`config.mk`:
```
export PLATFORM = asap7
export DESIGN_NAME = tdm_demux_1to4
export DESIGN_NICKNAME = d
export VERILOG_FILES = /design/src/rtl/tdm_demux_1to4.sv
export SDC_FILE = /design/constraint.sdc
export NUM_CORES = 1
export LEC_CHECK = 0
export BUFFER_PORTS_ARGS = -buffer_cell BUFx2_ASAP7_75t_R
export CAP_MARGIN = 20
export CORE_MARGIN = 2
export CORE_UTILIZATION = 35
export CORNER = WC
export CTS_BUF_LIST = BUFx16f_ASAP7_75t_R
export CTS_CLUSTER_DIAMETER = 20
export CTS_CLUSTER_SIZE = 14
export DETAILED_ROUTE_END_ITERATION = 7
export HOLD_SLACK_MARGIN = 12.0
export PLACE_DENSITY_LB_ADDON = 0.1
export RECOVER_POWER = 25
export SLEW_MARGIN = 20
export SYNTH_ARGS = -nofsm -noshare
export SYNTH_HDL_FRONTEND = slang
export SYNTH_SLANG_ARGS = --single-unit
```
`constraint.sdc`:
```
# times in ps, capacitances in fF
create_clock -name clk -period 310 [get_ports clk]
set_input_delay 15.5 -clock clk [delete_from_list [all_inputs] [get_ports clk]]
set_output_delay 15.5 -clock clk [all_outputs]
set_load 0.5 [all_outputs]
```
`src/rtl/tdm_demux_1to4.sv`:
```
// 1:4 TDM demultiplexer: hunts for frame alignment on frame_start, collects four
// beats per frame and presents them together on a..d with a one-cycle out_valid.
module tdm_demux_1to4 #(
  parameter int WIDTH       = 1,
  parameter bit HOLD_ON_ERR = 1'b1
) (
  input  logic             clk,
  input  logic             rst,
  input  logic [WIDTH-1:0] din,
  input  logic             din_valid,
  input  logic             frame_start,
  output logic [WIDTH-1:0] a,
  output logic [WIDTH-1:0] b,
  output logic [WIDTH-1:0] c,
  output logic [WIDTH-1:0] d,
  output logic             out_valid,
  output logic             s1,
  output logic             s2,
  output logic             locked,
  output logic             sync_err
);

  typedef enum logic {HUNT, RUN} state_t;

  state_t           state;
  logic [1:0]       slot;
  logic [WIDTH-1:0] sh_a;
  logic [WIDTH-1:0] sh_b;
  logic [WIDTH-1:0] sh_c;

  // slot always names the position the next beat will fill
  assign {s2, s1} = slot;
  assign locked   = (state == RUN);

  always_ff @(posedge clk or posedge rst) begin
    if (rst) begin
      state     <= HUNT;
      slot      <= 2'd0;
      sh_a      <= '0;
      sh_b      <= '0;
      sh_c      <= '0;
      a         <= '0;
      b         <= '0;
      c         <= '0;
      d         <= '0;
      out_valid <= 1'b0;
      sync_err  <= 1'b0;
    end else begin
      out_valid <= 1'b0;
      sync_err  <= 1'b0;
      if (din_valid) begin
        case (state)
          HUNT: begin
            if (frame_start) begin
              sh_a  <= din;
              slot  <= 2'd1;
              state <= RUN;
            end
          end
          default: begin
            if (frame_start) begin
              // early frame_start restarts the frame on this beat
              if (slot != 2'd0) begin
                sync_err <= 1'b1;
                if (!HOLD_ON_ERR) begin
                  a <= '0;
                  b <= '0;
                  c <= '0;
                  d <= '0;
                end
              end
              sh_a <= din;
              slot <= 2'd1;
            end else if (slot == 2'd0) begin
              // frame boundary without frame_start: alignment lost
              sync_err <= 1'b1;
              state    <= HUNT;
              slot     <= 2'd0;
              if (!HOLD_ON_ERR) begin
                a <= '0;
                b <= '0;
                c <= '0;
                d <= '0;
              end
            end else begin
              case (slot)
                2'd1:    sh_b <= din;
                2'd2:    sh_c <= din;
                default: begin
                  a         <= sh_a;
                  b         <= sh_b;
                  c         <= sh_c;
                  d         <= din;
                  out_valid <= 1'b1;
                end
              endcase
              slot <= slot + 2'd1;
            end
          end
        endcase
      end
    end
  end

endmodule

```
After elaboration in Yosys (flattened, before gate mapping). Index checks and enable logic that the tools add are counted.

Register bits after elaboration: 12. Input port bits: 5. Output and inout port bits: 9. Logic and storage cells: 44.

$add $sub $neg: 1. Equality and inequality tests: 2. Muxes and demuxes: 18. Bitwise operators: 3. Reductions and logical operators: 9.

Operators by type and width (number): 5-bit AND reduction (3); 1-bit two-way mux (14); 2-bit two-way mux (4); 2-bit AND reduction (2); 2-bit nonzero test (2); 1-bit NOT (3); 2-bit by 1-bit adder with 2-bit output, second input constant (1); 2-bit by 1-bit equality test with 1-bit output, second input constant (1); 2-bit equality test, second input constant (1); 2-bit zero test (1); 2-bit OR reduction (1).

Longest topological paths before layout. Gate-level depths: netlist (run 1).

Word-level depth: 7. Gate-level depth with buffers: 4. Gate-level depth less buffers: 4.

Worst setup path after synthesis (run 1). Ideal clock, no wire load.

Path kind: register -> register. From: reg slot[1]. To: reg c. Setup time: 37.5 ps. Arrival time: 270.4 ps. Data required time: 272.5 ps. Setup slack: 2.2 ps. Stages on the path, launching flop included: 4. Path buffers: 0. Clock period less this slack: 307.8 ps. Cells stage by stage: DFFASRHQNx1 > OR5x1 > AND2x2 > AOI21x1.

Word-level cells in the longest chain between the ends: 4. Elaborated cells on any way between the ends: 7. Those cells by class: eq/ne (2); bitwise (2); reduce/logical (3).

Ends and longest elaborated chain: start: declaration (RTL line 26) `logic [1:0] slot;`; start signal: assignment (RTL line 97) `slot <= slot + 2'd1;`; 2-bit equality test or 2-bit by 1-bit equality test with 1-bit output (tied branches) (RTL line 86) `case (slot)`; 2-bit OR reduction (no line); 1-bit NOT (no line); 5-bit AND reduction (no line) *; end signal: assignment (RTL line 68) `c <= '0;`; end signal: assignment (RTL line 82) `c <= '0;`; end signal: assignment (RTL line 92) `c <= sh_c;`; end: declaration (RTL line 14) `output logic [WIDTH-1:0] c,`.

Every way passes the cells marked *; elsewhere a longest branch is shown, timed or not. A chain may end at the register's enable or synchronous reset.

Worst setup path after layout (run 1).
From: reg slot[1]. To: reg sh_b.

Word-level cells in the longest chain between the ends: 3. Elaborated cells on any way between the ends: 4. Those cells by class: eq/ne (1); bitwise (1); reduce/logical (2).

Ends and longest elaborated chain: 2-bit zero test (RTL line 74) `end else if (slot == 2'd0) begin`; 1-bit NOT (no line); 5-bit AND reduction (no line) *; end signal: assignment (RTL line 87) `2'd1: sh_b <= din;`; end: declaration (RTL line 28) `logic [WIDTH-1:0] sh_b;`.

Marked as above.

==> impl_results.md, run 1 <==
- Max FFs per register: 2
- Clock sinks: 12
- Top cell type's share of synthesized area: 55.1%
- Pre-CTS setup slack: 6.05 ps
- Synth area leader: DFFASRHQNx1
- Largest net degree at the start of global routing: 13
- Static Leak: 121 nW
- Max Clock Freq: 3.28 GHz
- Max FO, Critical Path: 3
- Number of global-route vias before repair: 567
- Sequential area share after synthesis: 55.1%
- Worst Setup Path Type: register to register
- Final ANT Viol Nets: 0
- Die footprint: 78.4 µm²
- Final worst slack: 5.04 ps
- Most common cell after layout, fill and taps aside: BUFx2
- DRC viols: 0
- Total GRT Usage: 2.65%
- Final Hold Viols: 0
- Final GP Congestion: 0.499
- Die width: 8.86 µm
- Share of layout cells above drive strength 1: 42.9%
- Hold Crit Depth: 2
- Commonest non-fill, non-tap cells in the layout: BUFx2, DFFASRHQNx1, TIEHIx1
- Cell Count, Final, Fillers Out: 125
- Number of DRC markers in iteration 0: 1
- CP required: 328 ps
- Fin. max-slew vios: 0
- Post-Syn Area: 8.25 µm²
- Total clock buffers created by CTS: 3
- Ys Warns: 1
- Unrepaired setup endpoints after global routing: true
- CP arrival: 323 ps
- Fin nets: 97
- CTS root buf: BUFx16f
- Final Cycle Share: 98.4%
- Layout Skew: 1.27 ps
- Layout area overhead: 48.2%
- Pwr dens: 14400 nW/µm²
- Htree depth: 1
- Peak VDD IR: 6.45 mV
- Placed Cells: 118
- Routed len/inst: 1.23 µm
- Area of the multi-input gates: 3.06 µm²
- Worst min path class: input pin to register
- Die H: 8.86 µm
- Number of filler cells placed in the layout: 129
- Mapped Avg Cell Area: 0.147 µm²
- Worst Setup EP: sh_b
- R2R cell count: 5
- Detail Placement HPWL: 126 µm
- Setup TNS Final: 0 ps
- Clk Latency, worst-skew pair: 48 ps
- TritonCTS clock tree: built
- Synth Instances: 56
- Vias/cell: 4.48
- DRT Wirelength: 154 µm
- Synth unique cells: 17
- GRT overflow: 0
- Flop2flop setup slack: 5 ps
- Area contributors post-synth: DFFASRHQNx1, OA21x2, NAND2x1
- Core area: 21.8 µm²
- CTS clk-pin slew, worst paths: 12 ps
- R2r startpoint: slot[1]
- Clk buf depth: 2
- Register area: 4.55 µm²
- Final setup fails: 0
- Seq cells post-synth: 12
- Critical path origin: slot[1]
- Starting Density: 37.8%
- # diodes: 0
- Largest Register: slot
- Crit end category: register
- Worst setup SP type: register
- First-pass DRT Iterations: 2
- Outcome: finished, final reports clean
- Max-Cap Viols: 0
- First-pass GRT wire length: 259 µm
- Reg-to-reg endpoint: sh_b
- Least-Margin Pin Slew: 158 ps
- Port Buffers: 13
- Post-cts sizing count: 0
- Total number of vias: 560
- Slew margin rel.: 50.5%
- Min Clock Period, post-route: 305 ps
- Boundary pin count: 14
- Row count: 17
==> critical path, cell delays in order, from the launching register on <==
cell	delay [ps]
DFFASRHQNx1	85
BUFx3	36
INVx2	12
OR5x1	84
NAND2x1	23
OA21x2	34
==> timing repair <==
| action | CTS | global route |
|---|---|---|
| setup endpoints to repair | 0 | 1 |
| setup buffers | 0 | 2 |
| hold buffers | 1 | 0 |
| endpoints found under the hold margin | 11 | 0 |
==> power breakdown <==
group | switching (mW) | internal, mW
logic | 0.0212 | 0.0288
clock network | 0.0162 | 0.0528
registers | 0.00676 | 0.0505
total | 0.0442 | 0.132
==> worst min path at each step <==
stage | to | from
3_3_place_gp | out_valid | rst
4_1_cts | sh_b | din
3_5_place_dp | out_valid | rst
6_report | sh_b | din
2_1_floorplan | a | rst
5_1_grt | sh_b | din
==> layout make-up <==
type / count / share of cell area (%)
clock buffers: 3 / 7.87
clock inverters: 1 / 0.477
inverters: 12 / 4.89
multi-input cells: 31 / 25.0
flip-flops and latches: 12 / 37.2
well taps: 34 / 8.10
tie cells: 12 / 4.29
repair buffers: 20 / 12.2
==> synthesized netlist by cell type <==
cell type / n
DFFASRHQNx1: 12
INVx1: 9
NAND2x1: 5
OA21x2: 5
AND2x2: 4
AO21x1: 3
AOI21x1: 3
AND3x1: 2
INVx2: 2
OAI21x1: 2
OR2x2: 2
OR5x1: 2
INVx4: 1
NOR2x1: 1
OR3x1: 1
TIEHIx1: 1
XNOR2x2: 1
==> kinds of logic after synthesis <==
kind of cell,Yosys count,share of synthesized area [%]
flops,12,55.1
buf+inv,12,7.24
simple gates,17,18.7
xor+xnor,1,1.94
compound gates,13,16.4
other cells,1,0.530
==> metrics by stage <==
step                power (mW)  hold WS (ps)  util (%)  cell area [µm²]
global placement         0.106          63.4      50.4             11.0
floorplan               0.0886          26.2         -             8.73
detailed placement       0.107          64.2      50.4             11.0
global route             0.183          12.5      56.1             12.2
finish                   0.176          12.6      56.1             12.2
CTS                      0.177          12.3      55.4             12.1
==> layer usage <==
layer | part of all wire (%) | wire length (µm) | global-route usage [%] | up-vias
M7 | 0 | 0 | 0 | -
M1 | - | - | - | 234
M3 | 45 | 69 | 4.76 | 18
M2 | 39 | 60 | 4.85 | 302
M5 | 5.2 | 8 | 1.86 | 0
M6 | 0 | 0 | 0 | 0
M4 | 9.7 | 15 | 1.63 | 6
Power figures use the tool's default switching activity.
==> run 2: changes to the inputs <==
==> constraint.sdc (replaced) <==
# times in ps, capacitances in fF
create_clock -name clk -period 279 [get_ports clk]
set_input_delay 13.95 -clock clk [delete_from_list [all_inputs] [get_ports clk]]
set_output_delay 13.95 -clock clk [all_outputs]
set_load 0.5 [all_outputs]
==> run 2 against run 1 <==
Net effect: clock power up 12%; largest power group unchanged; global-route usage up 0.11 points; the run now ends with setup timing unresolved; sequential cell count unchanged; utilization up 3.2 points; cell area up 5.7%; first-iteration DRC count up 100%.
==> impl_results.md, run 2 (synthesized netlist as in run 1, its figures left out) <==
- Crit end category: register
- Number of global-route vias before repair: 620
- Largest Register: slot
- Pwr dens: 15400 nW/µm²
- Routed len/inst: 1.22 µm
- Peak VDD IR: 7.45 mV
- Least-Margin Pin Slew: 157 ps
- Boundary pin count: 14
- First-pass DRT Iterations: 2
- R2R cell count: 5
- Number of DRC markers in iteration 0: 2
- Violated checks: setup timing
- Total number of vias: 605
- Comb power frac: 29.4%
- TritonCTS clock tree: built
- Max FFs per register: 2
- Outcome: finished with violations
- Unrepaired setup endpoints after global routing: true
- Htree depth: 1
- CP required: 296 ps
- Min Clock Period, post-route: 296 ps
- Total GRT Usage: 2.75%
- M3 usage: 5.55%
- # diodes: 0
- Layout Skew: 1.52 ps
- Final worst slack: -17.2 ps
- Slowest cell on crit path: DFFASRHQNx1
- Die H: 8.86 µm
- Total clock buffers created by CTS: 3
- CTS root buf: BUFx16f
- Worst path max stage delay: 90 ps
- Critical path origin: slot[1]
- Final ANT Viol Nets: 0
- Max Clock Freq: 3.38 GHz
- Final GP Congestion: 0.477
- Detail Placement HPWL: 134 µm
- Max FO, Critical Path: 4
- Switching power: 50.2 µW
- Worst Setup EP: sh_c
- Worst setup SP type: register
- Clk Latency, worst-skew pair: 48 ps
- Hold_ws: 32.6 ps
- Register area: 4.55 µm²
- Max-Cap Viols: 0
- Placed Cells: 126
- Fin nets: 106
- Vias/cell: 4.51
- Starting Density: 37.8%
- P_int: 149 µW
- Row count: 17
- Cell Count, Final, Fillers Out: 134
- Die footprint: 78.4 µm²
- Core area: 21.8 µm²
- Most common cell after layout, fill and taps aside: BUFx2
- Number of filler cells placed in the layout: 118
- First-pass GRT wire length: 272 µm
- R2r startpoint: slot[1]
- Busiest grt layer: M3
- CTS clk-pin slew, worst paths: 12 ps
- Reg-to-reg endpoint: sh_c
- CP cell instances: BUFx3 -> BUFx2 -> OR3x1 -> OAI21x1 -> OA21x2
- Clk buf depth: 2
- Fin. max-slew vios: 0
- Area of the multi-input gates: 3.06 µm²
- Switching part of the total: 25.2%
- Die width: 8.86 µm
- M2 Usage GRT: 5.07%
- Final Hold Viols: 0
- Worst Setup Path Type: register to register
- GRT overflow: 0
- Final setup fails: 9
- Register share of total power: 31.9%
- Slew margin rel.: 50.9%
- Commonest non-fill, non-tap cells in the layout: BUFx2, DFFASRHQNx1, TIEHIx1
- Final Cycle Share: 106%
- CP arrival: 313 ps
- DRT Wirelength: 163 µm
- M4 usage: 1.26%
- Clock sinks: 12
- Port Buffers: 13
- Worst min path class: input pin to asynchronous set/reset pin
- Flop2flop setup slack: -17 ps
- Share of layout cells above drive strength 1: 49.0%
- DRC viols: 0
- Static Leak: 136 nW
- Layout area overhead: 56.7%
- Largest net degree at the start of global routing: 13
- Clock power share: 38.7%
## run 2: critical path: cells and delay by family (launching register included)
family | cells | cell delay [ps]
compound gates | 2 | 53
buf+inv | 2 | 72
flops | 1 | 90
simple gates | 1 | 50
## run 2: worst min path at each step
stage / to / depth (start not counted)
floorplan: a / 1
global placement: sync_err / 2
detailed placement: slot[0] / 2
CTS: slot[0] / 3
global route: sh_c / 3
finish: slot[0] / 3
## run 2: power by group through the flow
| stage | combinational, mW | sequential [mW] | clock [mW] |
|---|---|---|---|
| floorplan | 0.0333 | 0.0651 | 0 |
| detailed placement | 0.0578 | 0.0644 | 0 |
| finish | 0.0585 | 0.0636 | 0.0770 |
| global placement | 0.0574 | 0.0642 | 0 |
| global route | 0.0626 | 0.0647 | 0.0794 |
| CTS | 0.0588 | 0.0639 | 0.0780 |
## run 2: stage by stage
stage / instance area [µm²] / worst slack [ps] / total power, mW / util [%] / TNS [ps]
3_3_place_gp: 11.6 / -24.0 / 0.122 / 53.0 / -100
3_5_place_dp: 11.6 / -29.9 / 0.122 / 53.0 / -128
5_1_grt: 12.9 / -26.7 / 0.207 / 59.3 / -199
2_1_floorplan: 8.73 / -28.8 / 0.0984 / - / -122
6_report: 12.9 / -17.2 / 0.199 / 59.3 / -112
4_1_cts: 12.9 / -23.2 / 0.201 / 59.1 / -121
## run 2: layer usage
| metal | part of all wire [%] | vias up | wire (µm) |
|---|---|---|---|
| M7 | 0 | - | 0 |
| M5 | 6.7 | 0 | 11 |
| M3 | 47 | 30 | 77 |
| M6 | 0 | 0 | 0 |
| M2 | 39 | 310 | 64 |
| M4 | 6.1 | 13 | 10 |
| M1 | - | 252 | - |
## run 2: layout make-up
class,instances,share of cell area [%]
Tap cell,34,7.67
Multi-Input combinational cell,31,23.7
Timing Repair Buffer,29,16.8
Sequential cell,12,35.2
Clock inverter,1,0.451
Inverter,12,4.74
Clock buffer,3,7.44
Tie cell,12,4.06
## run 2: timing repair
| item | in CTS | in global routing |
|---|---|---|
| resized for setup | 0 | 3 |
| cloned | 0 | 0 |
| pin swaps | 5 | 3 |
| hold endpoints to repair | 15 | 0 |
| setup endpoints to repair | 10 | 11 |
| hold buffers | 2 | 0 |
| setup buffers | 2 | 0 |
==> run 3: changes to the inputs <==
--- a/config.mk
+++ b/config.mk
@@ -8,7 +8,7 @@
 export BUFFER_PORTS_ARGS = -buffer_cell BUFx2_ASAP7_75t_R
 export CAP_MARGIN = 20
 export CORE_MARGIN = 2
-export CORE_UTILIZATION = 35
+export CORE_UTILIZATION = 47
 export CORNER = WC
 export CTS_BUF_LIST = BUFx16f_ASAP7_75t_R
 export CTS_CLUSTER_DIAMETER = 20
==> constraint.sdc (replaced) <==
# times in ps, capacitances in fF
create_clock -name clk -period 279 [get_ports clk]
set_input_delay 0 -clock clk [delete_from_list [all_inputs] [get_ports clk]]
set_output_delay 0 -clock clk [all_outputs]
set_load 0.5 [all_outputs]
==> run 3 against run 2 <==
Net effect: the run still ends with setup timing unresolved; routed wire length did not move; cell area shrank 0.11%; combinational power grew 5.1%; hold slack got worse by 15 ps; clock power hardly changed; final cell count fell by 3.0%; sequential power rose by 0.9%; register-to-register slack got worse by 16 ps; die area shrank 14%.
==> impl_results.md, run 3 (synthesized netlist as in run 1, its figures left out) <==
- # diodes: 0
- Htree depth: 1
- Least-Margin Pin Slew: 151 ps
- Total number of vias: 643
- CP arrival: 330 ps
- Post-route cell area: 12.9 µm²
- Starting Density: 53.2%
- Die H: 8.19 µm
- Outcome: finished with violations
- Number of global-route vias before repair: 637
- CP required: 297 ps
- Largest Register: slot
- Final Hold Viols: 0
- Final setup fails: 9
- Crit end category: register
- Row count: 14
- Fin nets: 108
- Largest net degree at the start of global routing: 13
- DRT Wirelength: 163 µm
- Worst min path class: input pin to asynchronous set/reset pin
- CTS root buf: BUFx16f
- Dpl cell area: 11.5 µm²
- Static Leak: 138 nW
- TritonCTS clock tree: built
- Max Clock Freq: 3.20 GHz
- First-pass DRT Iterations: 2
- Max-Cap Viols: 0
- Slowest cell on crit path: DFFASRHQNx1
- Fin. max-slew vios: 0
- Area of the multi-input gates: 3.06 µm²
- Number of filler cells placed in the layout: 80
- Post-route M2 wirelength: 58 µm
- Die width: 8.19 µm
- R2R cell count: 4
- CTS clk-pin slew, worst paths: 12 ps
- First-pass GRT wire length: 278 µm
- M4 Wirelength: 16 µm
- DRC viols: 0
- Reg-to-reg endpoint: sh_b
- Pwr dens: 15700 nW/µm²
- Register area: 4.55 µm²
- Vias/cell: 4.95
- Worst path max stage delay: 96 ps
- Port Buffers: 13
- Boundary pin count: 14
- Layout area overhead: 56.5%
- Final worst slack: -33.3 ps
- Routed wl M3: 79 µm
- Violated checks: setup timing
- Worst setup SP type: register
- Detail Placement HPWL: 122 µm
- Layout Skew: 1.29 ps
- Clk Latency, worst-skew pair: 48 ps
- Final core utilization: 83.3%
- R2r startpoint: locked
- Core area: 15.5 µm²
- Die footprint: 67.1 µm²
- Most common cell after layout, fill and taps aside: BUFx2
- Max FFs per register: 2
- Max FO, Critical Path: 3
- Commonest non-fill, non-tap cells in the layout: BUFx2, DFFASRHQNx1, TIEHIx1
- GRT overflow: 0
- Flop2flop setup slack: -33 ps
- CP cell instances: BUFx3 -> OR5x1 -> NAND2x1 -> OA21x2
- Pre-CTS setup slack: -32.5 ps
- Routed len/inst: 1.25 µm
- Min Clock Period, post-route: 312 ps
- Slew margin rel.: 52.7%
- Clock sinks: 12
- CP top delay family: simple AND/OR/NAND/NOR gates
- Final Cycle Share: 112%
- Hold_ws: 17.4 ps
- Share of layout cells above drive strength 1: 49.0%
- Total clock buffers created by CTS: 3
- Unrepaired setup endpoints after global routing: true
- Total GRT Usage: 3.29%
- Final GP Congestion: 0.538
- Clk buf depth: 2
- Worst Setup Path Type: register to register
- Number of DRC markers in iteration 0: 6
- Peak VDD IR: 4.87 mV
- Final ANT Viol Nets: 0
- Bufs and invs on worst path: 1
==> run 3: cell count changes in the layout (fill, tap and decap cells not counted) <==
cell | previous run | this run
BUFx3 | 4 | 6
INVx1 | 8 | 9
INVx2 | 4 | 3
==> run 3: area by class of cell <==
cell class | instances | share of cell area, %
Tie cell | 12 | 4.06
Sequential cell | 12 | 35.2
Tap cell | 28 | 6.32
Inverter | 12 | 4.63
Clock buffer | 3 | 7.45
Multi-Input combinational cell | 31 | 23.7
Timing Repair Buffer | 31 | 18.2
Clock inverter | 1 | 0.451
==> run 3: worst register-to-register path, stage by stage (launching register included) <==
cell and delay [ps]:
DFFASRHQNx1 96, BUFx3 39, OR5x1 88, NAND2x1 24, OA21x2 34
==> run 3: stage by stage <==
step / total power [mW] / cells / TNS [ps]
6_report: 0.203 / 130 / -181
5_1_grt: 0.210 / 130 / -238
4_1_cts: 0.203 / 129 / -151
3_5_place_dp: 0.123 / 121 / -146
3_3_place_gp: 0.122 / 121 / -120
2_1_floorplan: 0.0984 / 67 / -122
==> run 3: worst max path at each step <==
stage / from / end / slack, ps / depth (start not counted)
after floorplan: slot[1] / c / -29 / 3
after global placement: locked / sh_b / -28 / 4
after detailed placement: locked / sh_b / -33 / 4
after CTS: locked / sh_b / -31 / 4
after global routing: locked / sh_b / -38 / 4
final: locked / sh_b / -33 / 4
==> run 3: report_power, final <==
group | total [mW] | internal, mW | switching, mW
Sequential | 0.0642 | 0.0561 | 0.00810
Clock | 0.0772 | 0.0587 | 0.0185
Combinational | 0.0615 | 0.0367 | 0.0247
==> run 3: metal layers <==
metal / up-vias / track usage (%) / part of all wire [%]
M7: - / 0 / 0
M6: 0 / 0 / 0
M5: 0 / 1.65 / 4.9
M4: 11 / 2.30 / 9.8
M3: 28 / 6.46 / 48
M2: 348 / 5.77 / 36
M1: 256 / - / -
==> run 3: what timing repair did <==
item	in CTS	in global routing
setup buffers	2	1
hold buffers	2	0
endpoints found under the setup margin	9	9
gates resized for setup	2	1
pin swaps	4	3
hold endpoints to repair	15	0
